[src/rtl/audio_pkg.sv]
// Shared audio-path definitions: low-pass coefficients, volume level, dequantize and FIR states.
// AUDIO_FIR_VOLUME_EN adds the StVolume state used by audio_fir_decim.
package audio_pkg;

    localparam int unsigned AUDIO_DATA_SIZE = 32;
    localparam int unsigned AUDIO_QUANT     = 10;
    localparam int unsigned AUDIO_LPR_TAPS  = 32;

    // Q10 gain applied after the MAC when the volume stage is built in (2048 = x2.0).
    localparam logic signed [AUDIO_DATA_SIZE-1:0] VOLUME_LEVEL = 32'sd2048;

    // Symmetric Q10 low-pass taps; tap 0 sits in the least-significant word.
    localparam logic [AUDIO_LPR_TAPS*AUDIO_DATA_SIZE-1:0] AUDIO_LPR_COEFFS = {
        -32'sd1,  -32'sd2,  -32'sd3,  -32'sd3,  32'sd0,   32'sd5,   32'sd11,  32'sd15,
        32'sd13,  32'sd3,   -32'sd13, -32'sd28, -32'sd30, -32'sd10, 32'sd36,  32'sd98,
        32'sd98,  32'sd36,  -32'sd10, -32'sd30, -32'sd28, -32'sd13, 32'sd3,   32'sd13,
        32'sd15,  32'sd11,  32'sd5,   32'sd0,   -32'sd3,  -32'sd3,  -32'sd2,  -32'sd1
    };

    // Signed dequantize, truncating toward zero rather than toward minus infinity.
    function automatic logic signed [63:0] dequantize(input logic signed [63:0] v,
                                                      input int unsigned      q);
        if (v < 0) begin
            return -((-v) >>> q);
        end
        return v >>> q;
    endfunction

`ifdef AUDIO_FIR_VOLUME_EN
    typedef enum logic [1:0] {StLoad, StMac, StWrite, StVolume} fir_state_e;
`else
    typedef enum logic [1:0] {StLoad, StMac, StWrite} fir_state_e;
`endif

endpackage

[src/rtl/sample_shift_reg.sv]
// Tap delay line for the audio FIR: shifts din into tap 0 on shift_en and
// presents the tap selected by rd_idx.
module sample_shift_reg
    import audio_pkg::*;
#(
    parameter int unsigned DATA_SIZE = AUDIO_DATA_SIZE,
    parameter int unsigned NUM_TAPS  = AUDIO_LPR_TAPS,
    parameter int unsigned IDX_W     = $clog2(NUM_TAPS)
) (
    input  logic                        clock,
    input  logic                        reset,
    input  logic                        shift_en,
    input  logic signed [DATA_SIZE-1:0] din,
    input  logic        [IDX_W-1:0]     rd_idx,
    output logic signed [DATA_SIZE-1:0] dout
);

    logic signed [DATA_SIZE-1:0] taps_q [NUM_TAPS];

    always_ff @(posedge clock or posedge reset) begin
        if (reset) begin
            for (int i = 0; i < int'(NUM_TAPS); i++) begin
                taps_q[i] <= '0;
            end
        end else if (shift_en) begin
            taps_q[0] <= din;
            for (int i = 1; i < int'(NUM_TAPS); i++) begin
                taps_q[i] <= taps_q[i-1];
            end
        end
    end

    assign dout = taps_q[rd_idx];

endmodule

[src/rtl/audio_fir_decim.sv]
// Decimating real FIR low-pass: pops DECIM samples, runs a one-tap-per-cycle MAC, writes one sample.
// Define AUDIO_FIR_VOLUME_EN to add a one-cycle VOLUME_LEVEL gain stage after the MAC.
module audio_fir_decim
    import audio_pkg::*;
#(
    parameter int unsigned                     DATA_SIZE = AUDIO_DATA_SIZE,
    parameter int unsigned                     NUM_TAPS  = AUDIO_LPR_TAPS,
    parameter int unsigned                     DECIM     = 8,
    parameter int unsigned                     QUANT     = AUDIO_QUANT,
    parameter logic [NUM_TAPS*DATA_SIZE-1:0]   COEFFS    = AUDIO_LPR_COEFFS
) (
    input  logic                        clock,
    input  logic                        reset,
    output logic                        in_rd_en,
    input  logic                        in_empty,
    input  logic signed [DATA_SIZE-1:0] in_din,
    output logic                        out_wr_en,
    input  logic                        out_full,
    output logic signed [DATA_SIZE-1:0] out_dout
);

    localparam int unsigned      TAP_W    = (NUM_TAPS > 1) ? $clog2(NUM_TAPS) : 1;
    localparam int unsigned      DEC_W    = (DECIM > 1) ? $clog2(DECIM) : 1;
    localparam logic [TAP_W-1:0] TAP_LAST = TAP_W'(NUM_TAPS - 1);
    localparam logic [DEC_W-1:0] DEC_LAST = DEC_W'(DECIM - 1);

    fir_state_e                  state_q;
    logic        [TAP_W-1:0]     tap_cnt_q;
    logic        [DEC_W-1:0]     decim_cnt_q;
    logic signed [DATA_SIZE-1:0] acc_q;
    logic signed [DATA_SIZE-1:0] acc_sum;
    logic signed [DATA_SIZE-1:0] coeff;
    logic signed [DATA_SIZE-1:0] tap_x;
    logic signed [DATA_SIZE-1:0] coeff_tab [NUM_TAPS];

    // Product truncated to DATA_SIZE bits before dequantize; no saturation anywhere.
    function automatic logic signed [DATA_SIZE-1:0] mul_dq(input logic signed [DATA_SIZE-1:0] a,
                                                           input logic signed [DATA_SIZE-1:0] b);
        logic signed [DATA_SIZE-1:0] prod;
        prod = DATA_SIZE'(a * b);
        return DATA_SIZE'(dequantize(64'(prod), QUANT));
    endfunction

    for (genvar i = 0; i < NUM_TAPS; i++) begin : g_coeff
        assign coeff_tab[i] = COEFFS[i*DATA_SIZE +: DATA_SIZE];
    end

    sample_shift_reg #(
        .DATA_SIZE (DATA_SIZE),
        .NUM_TAPS  (NUM_TAPS),
        .IDX_W     (TAP_W)
    ) u_delay_line (
        .clock    (clock),
        .reset    (reset),
        .shift_en (in_rd_en),
        .din      (in_din),
        .rd_idx   (tap_cnt_q),
        .dout     (tap_x)
    );

    always_comb begin
        coeff     = coeff_tab[tap_cnt_q];
        acc_sum   = acc_q + mul_dq(coeff, tap_x);
        in_rd_en  = (state_q == StLoad) && !in_empty;
        out_wr_en = (state_q == StWrite) && !out_full;
    end

`ifdef AUDIO_FIR_VOLUME_EN
    logic signed [DATA_SIZE-1:0] acc_vol;
    assign acc_vol = mul_dq(acc_q, DATA_SIZE'(VOLUME_LEVEL));
`endif

    always_ff @(posedge clock or posedge reset) begin
        if (reset) begin
            state_q     <= StLoad;
            acc_q       <= '0;
            tap_cnt_q   <= '0;
            decim_cnt_q <= '0;
            out_dout    <= '0;
        end else begin
            unique case (state_q)
                StLoad: begin
                    if (in_rd_en) begin
                        if (decim_cnt_q == DEC_LAST) begin
                            decim_cnt_q <= '0;
                            acc_q       <= '0;
                            tap_cnt_q   <= '0;
                            state_q     <= StMac;
                        end else begin
                            decim_cnt_q <= decim_cnt_q + DEC_W'(1);
                        end
                    end
                end
                StMac: begin
                    acc_q <= acc_sum;
                    if (tap_cnt_q == TAP_LAST) begin
                        tap_cnt_q <= '0;
`ifdef AUDIO_FIR_VOLUME_EN
                        state_q   <= StVolume;
`else
                        out_dout  <= acc_sum;
                        state_q   <= StWrite;
`endif
                    end else begin
                        tap_cnt_q <= tap_cnt_q + TAP_W'(1);
                    end
                end
`ifdef AUDIO_FIR_VOLUME_EN
                StVolume: begin
                    acc_q    <= acc_vol;
                    out_dout <= acc_vol;
                    state_q  <= StWrite;
                end
`endif
                StWrite: begin
                    if (!out_full) begin
                        state_q <= StLoad;
                    end
                end
                default: state_q <= StLoad;
            endcase
        end
    end

endmodule

[config.mk]
export PLATFORM = ihp-sg13g2
export DESIGN_NAME = audio_fir_decim
export DESIGN_NICKNAME = d
export VERILOG_FILES = /design/src/rtl/audio_pkg.sv /design/src/rtl/sample_shift_reg.sv /design/src/rtl/audio_fir_decim.sv
export SDC_FILE = /design/constraint.sdc
export NUM_CORES = 2
export LEC_CHECK = 0
export ABC_AREA = 1
export ABC_CLOCK_PERIOD_IN_PS = 29800
export BUFFER_PORTS_ARGS = -buffer_cell sg13g2_buf_2
export CAP_MARGIN = 20
export CORE_AREA = 20 20 664 827
export CTS_BUF_LIST = sg13g2_buf_2 sg13g2_buf_4 sg13g2_buf_8
export DETAILED_ROUTE_END_ITERATION = 10
export DIE_AREA = 0 0 684 847
export GPL_TIMING_DRIVEN = 0
export SYNTH_ARGS = -nofsm -noshare
export SYNTH_HDL_FRONTEND = slang
export SYNTH_SLANG_ARGS = --single-unit
[constraint.sdc]
create_clock -name clock -period 29.8 [get_ports clock]
set_input_delay 4.47 -clock clock [delete_from_list [all_inputs] [get_ports clock]]
set_output_delay 4.47 -clock clock [all_outputs]
set_load 0.01 [all_outputs]
==> summary.txt <==
status - finished, violations left
failing checks - fanout limit
post-synth net total - 8637
Worst-path clk slew - 0.04 ns
Layout fillers - 35392
Worst-Margin Slew - 0.797 ns
Max-slew headroom - 68.2%
Layout area overhead - 8.14%
IO Pins - 70
RSZ-0062 raised after global routing - false
Synth Flop Type - dfrbpq_1
Register-to-Register Setup Slack - 16.87 ns
Clock Latency Late Sink - 0.51 ns
largest net degree at the start of global routing - 17
WL/cell - 45.7 um
synth unique cells - 38
r2r startpoint - tap_cnt_q[0]
hold_buf cts - 0
minimum clock period - 12.93 ns
GR Util All Layers - 9.32%
CTS tree - done
H-tree levels - 5
critical path class - flip-flop to flip-flop
crit-path most repeated cell - nand2_2
iteration count of the initial detailed-routing pass - 7
Startpoint Class - flip-flop
MaxCap Viol Count - 0
max-fanout violation count - 2
Placed Area - 129000 sq um
Ys Warns - 1
worst-path maximum fanout - 8
number of cell rows - 212
Pins Over Slew Limit - 0
final number of setup-violating endpoints - 0
height of the die - 847 um
Hold Path End - decim_cnt_q[1]
GPL Wtd Cong - 0.546
antenna violations before repair - 7
Metal4 routed WL - 75.6 mm
Metal4 usage - 3.65%
Synth Instances - 8601
critical path data required time - 30.16 ns
PortBufs - 69
Finished Layout Cells - 9522
Die X - 684 um
num tapcells - 0
period utilization - 43.4%
cts bufs inserted - 188
final instance area - 134000 sq um
storage element area - 53800 sq um
Routed WL - 436 mm
Vias/cell - 7.15
Synth Register Bits - 1098
CP Capture Type - flip-flop
sequential fraction of the synthesis area - 43.5%
CP top delay family - buffers and inverters
Initial DRC Count - 7341
global route overflow - 0
grt Metal3 use - 13.9%
area of the mapped netlist - 124000 sq um
R2R cell count - 93
crit path DAT - 13.29 ns
Die ar. - 579000 sq um
GR peak layer - Metal2
Worst Hold Class - flip-flop to flip-flop
clk buf depth - 4
area of the multi-input gates - 55500 sq um
WL Metal2 - 176 mm
Metal3 wire length - 178 mm
Metal2 usage - 20.4%
total number of vias - 68072
Critical path buffers and inverters - 30
post-cts resize count - 0
Starting Density - 24.0%
Final nets - 9541
CTS sink cnt - 1098
slowest stage delay, CP - 0.42 ns
Core ar. - 516000 sq um
most frequent cells in the layout - nand2_1, dfrbpq_1, o21ai_1
FMAX - 0.0773 GHz
final count of hold timing violations - 0
hold wc startpoint - decim_cnt_q[1]
Post-CTS Setup Inserts - 0
Avg Inst Size Synth - 14.4 sq um
share of layout cells above drive strength 1 - 10.2%
Hold Path Depth - 2
commonest non-fill, non-tap cell in the layout - nand2_1
Worst path slowest cell - buf_1
Root Buffer - buf_8
drt drc - 0
Crit Reg-Reg Endpoint - out_dout[28]
Post-DRT Antenna Nets - 0
dpl hpwl - 355 mm
Cells after DPL - 9315
first-pass GRT wire length - 582 mm
number of global-route vias before repair - 61969
Clock Skews - 0.0416 ns
==> worst max path at each step <==
stage                             from  slack [ns]  depth (start not counted)                        to
after floorplan                  reset        6.75                          1                  acc_q[0]
after global placement           reset       -1.70                          2  u_delay_line.taps_q[774]
after detailed placement  tap_cnt_q[0]       17.09                         94              out_dout[30]
after CTS                 tap_cnt_q[0]       17.05                         97                 acc_q[31]
after global routing      tap_cnt_q[0]       15.97                         94              out_dout[30]
final                     tap_cnt_q[0]       16.87                         93              out_dout[28]
==> state kept, by name, indices dropped and copies added (netlist names) <==
register and cells:
u_delay_line.taps_q 1024, acc_q 32, out_dout 32, tap_cnt_q 5, decim_cnt_q 3, state_q 2
==> cells in the mapped netlist, types with 18 or more instances <==
| master | n | share of area (%) |
|---|---|---|
| a21o_1 | 39 | 0.40 |
| a21oi_1 | 823 | 6.0 |
| a21oi_2 | 24 | 0.28 |
| a221oi_1 | 136 | 1.6 |
| a22oi_1 | 129 | 1.1 |
| and2_1 | 43 | 0.32 |
| buf_1 | 264 | 1.5 |
| buf_16 | 63 | 2.3 |
| buf_2 | 59 | 0.43 |
| buf_4 | 61 | 0.72 |
| buf_8 | 133 | 2.5 |
| dfrbpq_1 | 1098 | 43 |
| inv_1 | 833 | 3.7 |
| inv_2 | 37 | 0.22 |
| mux2_1 | 65 | 0.95 |
| nand2_1 | 1608 | 9.4 |
| nand2_2 | 226 | 2.0 |
| nand2b_1 | 119 | 0.87 |
| nand2b_2 | 18 | 0.21 |
| nand3_1 | 407 | 3.0 |
| nand3b_1 | 29 | 0.30 |
| nand4_1 | 33 | 0.29 |
| nor2_1 | 765 | 4.5 |
| nor2_2 | 44 | 0.39 |
| nor2b_1 | 70 | 0.51 |
| nor3_1 | 36 | 0.26 |
| o21ai_1 | 943 | 6.9 |
| xnor2_1 | 256 | 3.0 |
| xor2_1 | 172 | 2.0 |
==> cell type report <==
type,instances,area share [%]
repair buffers,714,3.97
plain buffers,580,6.98
clock inverters,6,0.0312
clock buffers,200,3.53
flip-flops and latches,1098,40.2
multi-input cells,6033,41.5
inverters,890,3.80
diodes,1,0.00407
==> per-stage QoR <==
stage                     utilization, %  hold WS [ns]  setup WS [ns]  TNS, ns
after floorplan                        -         0.262           6.75        0
final                               25.9         0.285          16.87        0
after detailed placement            25.0         0.277          17.09        0
after global placement              24.1         0.272          -1.70  -962.09
after CTS                           25.9         0.270          17.05        0
after global routing                25.9         0.173          15.97        0
==> kinds of logic after synthesis <==
logic type,synth area share (%)
xor gates and xnor gates,5.02
DFF,43.5
and+or+nand+nor,22.5
muxes,0.954
buffers and inverters,11.7
AOI/OAI and AO/OA,16.4
==> tightest hold or removal path: stages, from the launching register on <==
cell and delay (ns):
dfrbpq_1 0.18, a21oi_1 0.05, nor2_1 0.03
==> per-layer routing <==
metal   share of wire, %  vias to the layer above
Metal3                41                     4916
Metal2                40                    32018
Metal4                17                      415
Metal5               1.5                        -
Metal1                 -                    30723
Power is left out: the tool's default activity adds up to more than one toggle a clock period on the data nets, which glitch-free logic cannot reach.
